$ cat src/rtl/adder_pkg.sv
// Shared width, word type and signed-saturation limits for the filter datapath adder.
package adder_pkg;

    localparam int unsigned ADD_WIDTH = 32;

    typedef logic [ADD_WIDTH-1:0] word_t;

    localparam word_t SAT_MAX = 32'h7FFF_FFFF;
    localparam word_t SAT_MIN = 32'h8000_0000;

endpackage

$ cat src/rtl/adder_comb.sv
// Purely combinational WIDTH-bit adder with unsigned carry-out and signed overflow.
module adder_comb
    import adder_pkg::*;
#(
    parameter int unsigned WIDTH = ADD_WIDTH
) (
    input  logic [WIDTH-1:0] a,
    input  logic [WIDTH-1:0] b,
    output logic [WIDTH-1:0] s,
    output logic             co,
    output logic             ovf
);

    logic [WIDTH:0] s_full;

    always_comb begin
        s_full = {1'b0, a} + {1'b0, b};
        s      = s_full[WIDTH-1:0];
        co     = s_full[WIDTH];
        // Signed overflow: like-signed operands producing a result of the other sign.
        ovf    = (a[WIDTH-1] == b[WIDTH-1]) && (s_full[WIDTH-1] != a[WIDTH-1]);
    end

endmodule

$ cat src/rtl/adder_32b.sv
// Registered two-operand adder, one cycle latency, throughput one pair per clock.
// Define ADDER_SAT_EN to signed-saturate the sum on overflow (carry/overflow stay unsaturated).
module adder_32b
    import adder_pkg::*;
#(
    parameter int unsigned WIDTH = ADD_WIDTH
) (
    input  logic             clk,
    input  logic             rst_n,
    input  logic             in_valid,
    input  logic [WIDTH-1:0] opA,
    input  logic [WIDTH-1:0] opB,
    output logic [WIDTH-1:0] sum,
    output logic             carry,
    output logic             overflow,
    output logic             out_valid
);

    logic [WIDTH-1:0] raw_sum;
    logic             raw_co;
    logic             raw_ovf;
    logic [WIDTH-1:0] res_sum;

    logic [WIDTH-1:0] sum_q, sum_d;
    logic             carry_q, carry_d;
    logic             overflow_q, overflow_d;
    logic             valid_q, valid_d;

    adder_comb #(
        .WIDTH (WIDTH)
    ) u_adder_comb (
        .a   (opA),
        .b   (opB),
        .s   (raw_sum),
        .co  (raw_co),
        .ovf (raw_ovf)
    );

`ifdef ADDER_SAT_EN
    localparam logic [WIDTH-1:0] SatMax = {1'b0, {(WIDTH-1){1'b1}}};
    localparam logic [WIDTH-1:0] SatMin = {1'b1, {(WIDTH-1){1'b0}}};

    // Operand sign tells the overflow direction: positive operands clip high.
    always_comb begin
        res_sum = raw_sum;
        if (raw_ovf) begin
            res_sum = opA[WIDTH-1] ? SatMin : SatMax;
        end
    end
`else
    assign res_sum = raw_sum;
`endif

    always_comb begin
        sum_d      = sum_q;
        carry_d    = carry_q;
        overflow_d = overflow_q;
        valid_d    = 1'b0;
        if (in_valid) begin
            sum_d      = res_sum;
            carry_d    = raw_co;
            overflow_d = raw_ovf;
            valid_d    = 1'b1;
        end
    end

    always_ff @(posedge clk) begin
        if (!rst_n) begin
            sum_q      <= '0;
            carry_q    <= 1'b0;
            overflow_q <= 1'b0;
            valid_q    <= 1'b0;
        end else begin
            sum_q      <= sum_d;
            carry_q    <= carry_d;
            overflow_q <= overflow_d;
            valid_q    <= valid_d;
        end
    end

    assign sum       = sum_q;
    assign carry     = carry_q;
    assign overflow  = overflow_q;
    assign out_valid = valid_q;

endmodule

$ cat config.mk
export PLATFORM = asap7
export DESIGN_NAME = adder_32b
export DESIGN_NICKNAME = d
export VERILOG_FILES = /design/src/rtl/adder_pkg.sv /design/src/rtl/adder_comb.sv /design/src/rtl/adder_32b.sv
export SDC_FILE = /design/constraint.sdc
export NUM_CORES = 1
export LEC_CHECK = 0
export ABC_CLOCK_PERIOD_IN_PS = 1030
export BUFFER_PORTS_ARGS = -buffer_cell BUFx3_ASAP7_75t_R
export CAP_MARGIN = 15
export CORE_AREA = 1 1 13.4 13.6
export CORNER = WC
export DETAILED_ROUTE_END_ITERATION = 16
export DIE_AREA = 0 0 14.4 14.6
export GPL_ROUTABILITY_DRIVEN = 0
export MAX_ROUTING_LAYER = M5
export PLACE_DENSITY_LB_ADDON = 0.2
export SKIP_LAST_GASP = 1
export SYNTH_ARGS = -nofsm -noshare
export SYNTH_HDL_FRONTEND = slang
export SYNTH_SLANG_ARGS = --single-unit
$ cat constraint.sdc
# times in ps, capacitances in fF
create_clock -name clk -period 1030 [get_ports clk]
set_clock_uncertainty 5 [all_clocks]
set_input_delay 0 -clock clk [delete_from_list [all_inputs] [get_ports clk]]
set_output_delay 0 -clock clk [all_outputs]
set_load 1 [all_outputs]
==> results of run 1 <==
critical path, cell delays in order:
cell and delay, ps:
BUFx3 28, AND2x2 35, FAx1 44, INVx1 24, MAJx2 43, MAJx2 48
OA211x2 57, OA21x2 44, AO211x2 43, AO221x1 48, XOR2x2 49, OA21x2 29
power groups by stage:
stage / registers, W / clock network [W] / logic (W)
3_5_place_dp: 0.0000382 / 0 / 0.0000581
6_report: 0.0000370 / 0.0000231 / 0.0000579
4_1_cts: 0.0000370 / 0.0000236 / 0.0000584
3_3_place_gp: 0.0000381 / 0 / 0.0000579
2_1_floorplan: 0.0000380 / 0 / 0.0000439
5_1_grt: 0.0000371 / 0.0000247 / 0.0000609
routing by layer:
metal	up-vias	part of all wire, %	track usage [%]
M1	1655	-	-
M2	2097	44	15.4
M3	185	45	13.2
M4	56	5.3	1.57
M5	0	5.2	2.55
M6	0	0	-
M7	-	0	-
synthesized netlist by cell type, types with 11 or more instances:
master     n  share of area [%]
OA21x2    40                7.8
XOR2x2    51                 16
DFFHQNx1  35                 20
OA211x2   21                4.7
NAND2x1   21                3.5
AND2x2    57                9.5
BUFx2     25                3.5
INVx1     42                3.5
AO21x1    28                4.7
AND3x1    15                2.5
MAJx2     36                9.0
OR2x2     11                1.8
sequential cells by signal, summed over array words and instances, names as in the netlist:
register / count
sum: 32
out_valid: 1
overflow: 1
carry: 1
metrics by stage:
stage	hold WS, ps	worst slack (ps)	cell area [um^2]	power, W	cells
2_1_floorplan	7.77	556	52.3	0.0000819	439
3_3_place_gp	83.3	505	61.7	0.0000960	605
3_5_place_dp	84.6	503	61.7	0.0000962	605
4_1_cts	0.684	594	62.9	0.000119	616
5_1_grt	2.19	579	62.9	0.000123	617
6_report	2.08	592	62.9	0.000118	617
worst max-delay path by stage:
stage | slack [ps] | cells after the start | endpoint | startpoint
finish | 592 | 12 | sum[30]$_SDFFE_PN0P_ | opA[0]
global route | 579 | 12 | sum[30]$_SDFFE_PN0P_ | opA[0]
CTS | 594 | 12 | sum[30]$_SDFFE_PN0P_ | opA[0]
detailed placement | 503 | 12 | sum[30]$_SDFFE_PN0P_ | opA[0]
global placement | 505 | 12 | sum[30]$_SDFFE_PN0P_ | opA[0]
floorplan | 556 | 12 | sum[20]$_SDFFE_PN0P_ | opA[0]
kinds of logic (layout without fill, tap and decap cells):
logic type	Yosys count	count (layout)	synth area share, %
AOI/OAI and AO/OA	119	119	25.1
DFF	35	35	19.5
adders and majority gates	37	37	9.43
buffers and inverters	69	155	7.50
and+or+nand+nor	120	120	20.3
xor gates and xnor gates	59	59	18.1
layout make-up:
class,instances,area [um^2]
fill,846,90.7
multi-input combinational,335,38.2
timing repair buffer,105,9.13
clock buffer,7,0.831
sequential,35,10.2
clock inverter,1,0.0729
tap,92,2.68
inverter,42,1.85
repair_timing:
| action | CTS | global route |
|---|---|---|
| resized for setup | 0 | 0 |
| hold endpoints to repair | 2 | 1 |
| hold buffers | 3 | 1 |
==> flow_metrics.py, run 1 <==
metrics = {
    "logic_synthesis": {
        "synthesis.area_um2": 52.3,
        "yosysSeqAreaShare_pct": 19.5,
        "synth_flop_cell": "DFFHQNx1",
        "synth_nets": 507,
        "synthArstFlopShare_pct": 0,
        "syn_area_per_cell_um2": 0.119,
        "synth_cell_types": 32,
        "yosysWarnings": 1,
        "synth-seq-cells": 35,
        "synthCells": 439,
    },
    "global_routing": {
        "grt_max_degree": 43,
        "first_global_vias": 3863,
        "globalRoute.totalOverflow": 0,
        "grt_pass1_wl_um": 1810,
        "grt.total_usage_pct": 8.74,
    },
    "critical_path": {
        "crit_path_start_kind": "primary input",
        "cp-end-kind": "flop",
        "cp_max_fo": 4,
        "rr_startpoint": "sum[24]$_SDFFE_PN0P_",
        "r2r_end": "sum[24]$_SDFFE_PN0P_",
        "ff2ff_path_depth": 3,
        "crit_type": "primary input to flop",
        "worst-endpoint-arrival_ps": 493,
        "critPathRequiredTime_ps": 1085,
        "reg2reg_setup_slack_ps": 836,
    },
    "placed_design": {
        "port_buffers": 101,
        "dp_hpwl_um": 948,
    },
    "sta": {
        "slew_viol_final": 0,
        "min_period_ps": 438,
        "fin_tns_setup_ps": 0,
        "finalSetupViolCount": 0,
        "worst_pin_slew_ps": 252,
        "final.period_utilization_pct": 42.5,
        "relSlewSlack_pct": 21.2,
        "rsz0062_at_grt": "no",
        "hold_viol_final": 0,
        "max_freq_ghz": 2.29,
    },
    "hold_path": {
        "holdCritStartpoint": "rst_n",
        "holdPathEnd": "out_valid$_SDFF_PN0_",
        "holdCritPathClass": "primary input to flop",
        "hold_depth": 2,
    },
    "power": {
        "ir_drop_uv": 534,
        "power_leakage_nw": 750,
        "intPower_w": 0.0000814,
        "p_sw_w": 0.0000358,
        "seqPwrFrac_pct": 31.3,
        "p_sw_share_pct": 30.3,
        "combPwrFrac_pct": 49.1,
        "power_density_mw_per_mm2": 1870,
        "clkPwrFrac_pct": 19.5,
    },
    "cells_and_area": {
        "area_growth_pct": 20.4,
        "final_nets": 592,
        "drive_above_1_share_pct": 65.9,
        "final_cell_mix": "101 x BUFx3, 57 x AND2x2, 51 x XOR2x2, 41 x INVx1, 40 x OA21x2",
        "diodes": 0,
        "final_common_cell": "BUFx3",
        "finalCoreUtilization_pct": 41.0,
    },
    "detailed_routing": {
        "m3WireLength_um": 524,
        "via_per_inst": 6.47,
        "drc": 0,
        "drtIter0Drc": 83,
        "wl_m2_um": 508,
        "wl_per_cell_um": 1.87,
        "wl_um": 1150,
        "drtPass1Iterations": 4,
        "vias": 3993,
        "final_antenna_net_count": 0,
        "route.m4.wl_um": 61,
    },
    "clock_network": {
        "clk_pin_slew_ps": 35,
        "htreeDepth": 2,
        "cts_setup_buffers": 0,
        "clk_latency_ps": 81,
        "cts_tree": "done",
        "clockRootBuffer": "BUFx4",
        "cts.sinks": 35,
        "cts_buffers": 5,
        "cts_max_path_buffers": 2,
    },
    "floorplan": {
        "die_x_um": 14.4,
        "num_rows": 46,
        "ios": 102,
        "core-area_um2": 154,
        "initial_utilization_pct": 34.0,
        "die-area_um2": 210,
        "die-height_um": 14.6,
    },
    "run": {
        "cap_violations": 0,
    },
    "outcome": {
        "status": "complete, no violations",
    },
}
(Power assumes the default switching activity.)
==> inputs of run 2 (changes only) <==
Settings changed: ABC_CLOCK_PERIOD_IN_PS 1030 to 410.
Clock period 1030 ps to 410 ps, I/O delays scaled along.
==> run 2 against run 1 <==
Global-route usage rose by 0.29 points. Sequential power rose to 2.5 times the previous value. Clock power rose to 4.1 times the previous value. Routed wire length rose by 4.0%. Critical endpoint is now sum[20]$_SDFFE_PN0P_. Cell area rose by 12%. Die area did not move. Total power rose to 3.0 times the previous value.
==> flow_metrics.py, run 2 (same netlist as run 1, synthesis figures left out) <==
metrics = {
    "sta": {
        "finalSetupViolCount": 0,
        "rsz0062_at_grt": "yes",
        "setup_slack_ps": 8.47,
        "slew_viol_final": 0,
        "final.period_utilization_pct": 97.9,
        "relSlewSlack_pct": 57.7,
        "min_period_ps": 402,
        "finalHoldWorstSlack_ps": 5.12,
        "worst_pin_slew_ps": 135,
        "max_freq_ghz": 2.49,
        "hold_viol_final": 0,
    },
    "global_routing": {
        "globalRoute.totalOverflow": 0,
        "first_global_vias": 4187,
        "busiest_layer": "M2",
        "grt.total_usage_pct": 9.04,
        "grt_max_degree": 24,
        "grt_pass1_wl_um": 1910,
        "m3_usage_pct": 13.9,
        "grt_util_m2_pct": 16.1,
        "m4_usage_pct": 1.29,
    },
    "placed_design": {
        "port_buffers": 101,
        "dp_hpwl_um": 1010,
        "dpl_worst_slack_ps": -93.6,
        "dpl.cell_count": 693,
    },
    "power": {
        "ir_drop_uv": 2060,
        "power_leakage_nw": 874,
        "power_density_mw_per_mm2": 4940,
        "combPwrFrac_pct": 46.5,
        "p_sw_share_pct": 27.5,
        "seqPwrFrac_pct": 26.6,
        "clkPwrFrac_pct": 26.9,
        "p_sw_w": 0.0000959,
        "finalPower_w": 0.000349,
        "intPower_w": 0.000252,
    },
    "clock_network": {
        "htreeDepth": 2,
        "cts_max_path_buffers": 2,
        "cts_buffers": 5,
        "clk_pin_slew_ps": 37,
        "cts.sinks": 35,
        "cts_tree": "done",
        "clk_latency_ps": 82,
        "clockRootBuffer": "BUFx4",
    },
    "hold_path": {
        "holdCritPathClass": "primary input to flop",
    },
    "critical_path": {
        "crit_chain": "BUFx12f, AND2x4, FAx1, INVx1, MAJx2, MAJx2, OA211x2, BUFx3, OAI21x1, AO21x1, AOI22x1, XOR2x2, OA211x2",
        "slowest_delay_ps": 54,
        "critPathRequiredTime_ps": 467,
        "crit_path_start_kind": "primary input",
        "worst-endpoint-arrival_ps": 458,
        "cp-end-kind": "flop",
        "cp_max_fo": 3,
        "crit_family": "compound AO/OA/AOI/OAI gates",
        "cpMaxStageDelayCell": "OA211x2",
        "crit_type": "primary input to flop",
        "crit_buf_inv": 3,
    },
    "cells_and_area": {
        "final_common_cell": "BUFx3",
        "final_cell_mix": "104 x BUFx3, 89 x BUFx2, 56 x AND2x2, 51 x XOR2x2, 41 x INVx1",
        "diodes": 0,
        "drive_above_1_share_pct": 71.1,
        "layout.cells.non_filler": 708,
        "area_growth_pct": 35.2,
        "finalCoreUtilization_pct": 46.0,
        "final_nets": 683,
        "largest_reg_flops": 32,
    },
    "floorplan": {
        "num_rows": 46,
        "core-area_um2": 154,
        "ios": 102,
        "die_x_um": 14.4,
        "die-area_um2": 210,
        "initial_utilization_pct": 34.0,
        "die-height_um": 14.6,
    },
    "detailed_routing": {
        "drc": 0,
        "vias": 4349,
        "route.m4.wl_um": 53,
        "wl_um": 1200,
        "final_antenna_net_count": 0,
        "m3WireLength_um": 566,
        "via_per_inst": 6.14,
        "wl_per_cell_um": 1.69,
        "drtIter0Drc": 61,
        "wl_m2_um": 526,
        "drtPass1Iterations": 3,
    },
    "run": {
        "cap_violations": 0,
    },
    "outcome": {
        "status": "complete, no violations",
    },
}
[run 2: cell types whose count changed in the layout (fill, tap and decap cells not counted), sizes merged]
cell  change
BUF      +92
INV       -1
[run 2: repair_timing]
action	CTS	global route
hold endpoints to repair	18	0
pin swaps	3	5
endpoints found under the setup margin	1	3
hold buffers	6	0
resized for setup	0	6
setup buffers	0	1
[run 2: final timing paths]
check	start	end	slack [ps]	cells after the start
hold / removal	opB[31]	overflow$_SDFFE_PN0P_	5	4
hold reg to reg	sum[1]$_SDFFE_PN0P_	sum[1]$_SDFFE_PN0P_	110	2
setup reg to reg	sum[24]$_SDFFE_PN0P_	sum[24]$_SDFFE_PN0P_	215	3
setup / recovery	opA[0]	sum[20]$_SDFFE_PN0P_	8	13
[run 2: tightest hold or removal path, delay by kind of cell]
kind / cells / cell delay [ps]
AOI/OAI and AO/OA: 2 / 80
and+or+nand+nor: 1 / 12
buffers and inverters: 1 / 23
[run 2: power by group through the flow]
stage          combinational (W)  sequential (W)  clock [W]
6_report                0.000162       0.0000927  0.0000938
5_1_grt                 0.000170       0.0000931  0.0000976
4_1_cts                 0.000163       0.0000928  0.0000949
3_5_place_dp            0.000161       0.0000958          0
3_3_place_gp            0.000161       0.0000958          0
2_1_floorplan           0.000110       0.0000954          0
[run 2: cell type report]
class                   count  area [um^2]
inverters                  42         1.85
repair buffers            196         16.1
fillers                   839         82.9
well taps                  92         2.68
multi-input cells         335         38.2
clock buffers               8         1.59
flip-flops and latches     35         10.2
[run 2: metal layers]
layer	vias to the layer above	share of wire, %
M7	-	0
M6	0	0
M5	0	4.4
M4	52	4.4
M3	174	47
M2	2286	44
M1	1837	-
[run 2: through the flow]
step,cell area [um^2],setup TNS (ps)
2_1_floorplan,52.4,-252
3_3_place_gp,68.3,-1116
3_5_place_dp,68.3,-1139
4_1_cts,70.3,0
5_1_grt,70.7,-7.58
6_report,70.7,0
==> inputs of run 3 (changes only) <==
Settings changed: ABC_CLOCK_PERIOD_IN_PS 410 to 500, CAP_MARGIN 15 to not set.
Clock period 410 ps to 500 ps, I/O delays scaled along.
==> run 3 against run 2 <==
Setup slack improved by 70 ps. Cell count decreased by 12%. Worst hold slack worse by 1.7 ps. Cell area decreased by 9.3%. Sequential power decreased by 18%. Die area stayed put. Non-clock buffer count down 85. Routed wire length shrank 4.1%. Critical path depth decreased by 1. Global-route usage shrank 0.31 points.
==> flow_metrics.py, run 3 (same netlist as run 1, synthesis figures left out) <==
metrics = {
    "floorplan": {
        "ios": 102,
        "num_rows": 46,
        "die_x_um": 14.4,
        "initial_utilization_pct": 34.0,
        "core-area_um2": 154,
        "die-area_um2": 210,
        "die-height_um": 14.6,
    },
    "global_routing": {
        "first_global_vias": 3978,
        "grt.total_usage_pct": 8.73,
        "globalRoute.totalOverflow": 0,
        "grt_max_degree": 36,
        "grt_pass1_wl_um": 1830,
    },
    "sta": {
        "fin_tns_setup_ps": 0,
        "hold_viol_final": 0,
        "rsz0062_at_grt": "no",
        "worst_pin_slew_ps": 133,
        "final.period_utilization_pct": 84.4,
        "finalSetupViolCount": 0,
        "slew_viol_final": 0,
        "relSlewSlack_pct": 58.4,
        "min_period_ps": 422,
        "max_freq_ghz": 2.37,
    },
    "cells_and_area": {
        "diodes": 0,
        "final_cell_mix": "101 x BUFx3, 57 x AND2x2, 51 x XOR2x2, 41 x INVx1, 40 x OA21x2",
        "largest_reg_flops": 32,
        "drive_above_1_share_pct": 66.3,
        "area_growth_pct": 22.6,
        "fillers": 819,
        "layout.cells.non_filler": 623,
        "final_nets": 598,
        "final_common_cell": "BUFx3",
        "design_area_um2": 64.1,
        "finalCoreUtilization_pct": 41.8,
    },
    "clock_network": {
        "cts_tree": "done",
        "cts_resized": 0,
        "cts_buffers": 5,
        "clk_pin_slew_ps": 37,
        "cts.sinks": 35,
        "clk_latency_ps": 82,
        "cts_setup_buffers": 0,
        "htreeDepth": 2,
        "cts_max_path_buffers": 2,
        "clockRootBuffer": "BUFx4",
    },
    "placed_design": {
        "dp_hpwl_um": 961,
        "placed_cell_area_um2": 62.3,
        "port_buffers": 101,
        "dpl.cell_count": 612,
    },
    "run": {
        "cap_violations": 0,
    },
    "power": {
        "p_sw_share_pct": 27.9,
        "intPower_w": 0.000196,
        "p_sw_w": 0.0000761,
        "ir_drop_uv": 1610,
        "seqPwrFrac_pct": 27.8,
        "power_leakage_nw": 774,
        "power_density_mw_per_mm2": 4260,
        "combPwrFrac_pct": 43.8,
        "clkPwrFrac_pct": 28.4,
    },
    "critical_path": {
        "slowest_delay_ps": 56,
        "crit_chain": "BUFx3, AND2x2, FAx1, INVx1, MAJx2, MAJx2, OA211x2, OA21x2, AO211x2, AO221x1, XOR2x2, OA21x2",
        "worst-endpoint-arrival_ps": 479,
        "cp_max_fo": 3,
        "critPathRequiredTime_ps": 557,
        "cpMaxStageDelayCell": "OA211x2",
        "crit_path_start_kind": "primary input",
        "cp-end-kind": "flop",
        "crit_type": "primary input to flop",
    },
    "detailed_routing": {
        "via_per_inst": 6.45,
        "drc": 0,
        "vias": 4020,
        "drtIter0Drc": 81,
        "wl_per_cell_um": 1.85,
        "final_antenna_net_count": 0,
        "wl_um": 1150,
        "drtPass1Iterations": 4,
    },
    "hold_path": {
        "holdCritPathClass": "primary input to flop",
    },
    "outcome": {
        "status": "complete, no violations",
    },
}
## run 3: cell types whose count changed in the layout (fill, tap and decap cells not counted)
cell,previous run,this run
AND2x2,56,57
AND2x4,1,0
AO22x1,4,5
AO22x2,1,0
BUFx12f,1,0
BUFx2,89,9
BUFx3,104,101
BUFx5,1,0
## run 3: final timing paths
path | endpoint | cells after the start | slack, ps | from
worst min register to register | sum[1]$_SDFFE_PN0P_ | 2 | 110 | sum[1]$_SDFFE_PN0P_
worst min-delay path | out_valid$_SDFF_PN0_ | 2 | 3 | rst_n
worst max register to register | sum[24]$_SDFFE_PN0P_ | 3 | 305 | sum[24]$_SDFFE_PN0P_
worst max-delay path | sum[30]$_SDFFE_PN0P_ | 12 | 78 | opA[0]
## run 3: metal layers
| metal | share of wire (%) | wire (um) | vias to the layer above | GRT usage (%) |
|---|---|---|---|---|
| M1 | - | - | 1667 | - |
| M2 | 44 | 504 | 2129 | 15.2 |
| M3 | 46 | 525 | 168 | 13.3 |
| M4 | 5.2 | 60 | 56 | 1.51 |
| M5 | 5.3 | 61 | 0 | 2.57 |
| M6 | 0 | 0 | 0 | - |
| M7 | 0 | 0 | - | - |
## run 3: through the flow
step	worst slack [ps]	hold slack (ps)	total power, W
floorplan	25.8	7.77	0.000168
finish	78.0	3.47	0.000273
global route	67.3	1.31	0.000283
CTS	77.9	0.948	0.000275
global placement	-12.4	83.9	0.000198
detailed placement	-11.7	84.7	0.000199
## run 3: area by class of cell
type	instances	area (um^2)	area share, %
Inverter	42	1.85	2.89
Sequential cell	35	10.2	15.9
Timing Repair Buffer	111	9.64	15.0
Clock buffer	8	1.59	2.48
Tap cell	92	2.68	4.18
Multi-Input combinational cell	335	38.2	59.5
## run 3: worst max-delay path, delay by kind of cell
family,cells,cell delay (ps)
xor+xnor,1,49
buf+inv,2,47
simple gates,1,32
compound gates,5,219
fa+ha+maj,3,130
## run 3: power groups by stage
stage / combinational (W) / clock (W) / sequential [W]
2_1_floorplan: 0.0000899 / 0 / 0.0000782
3_3_place_gp: 0.000120 / 0 / 0.0000785
3_5_place_dp: 0.000120 / 0 / 0.0000785
4_1_cts: 0.000121 / 0.0000781 / 0.0000760
5_1_grt: 0.000126 / 0.0000806 / 0.0000763
6_report: 0.000120 / 0.0000776 / 0.0000760
## run 3: what timing repair did
item	CTS	global route
hold buffers	3	0
setup endpoints to repair	0	0
endpoints found under the hold margin	2	0
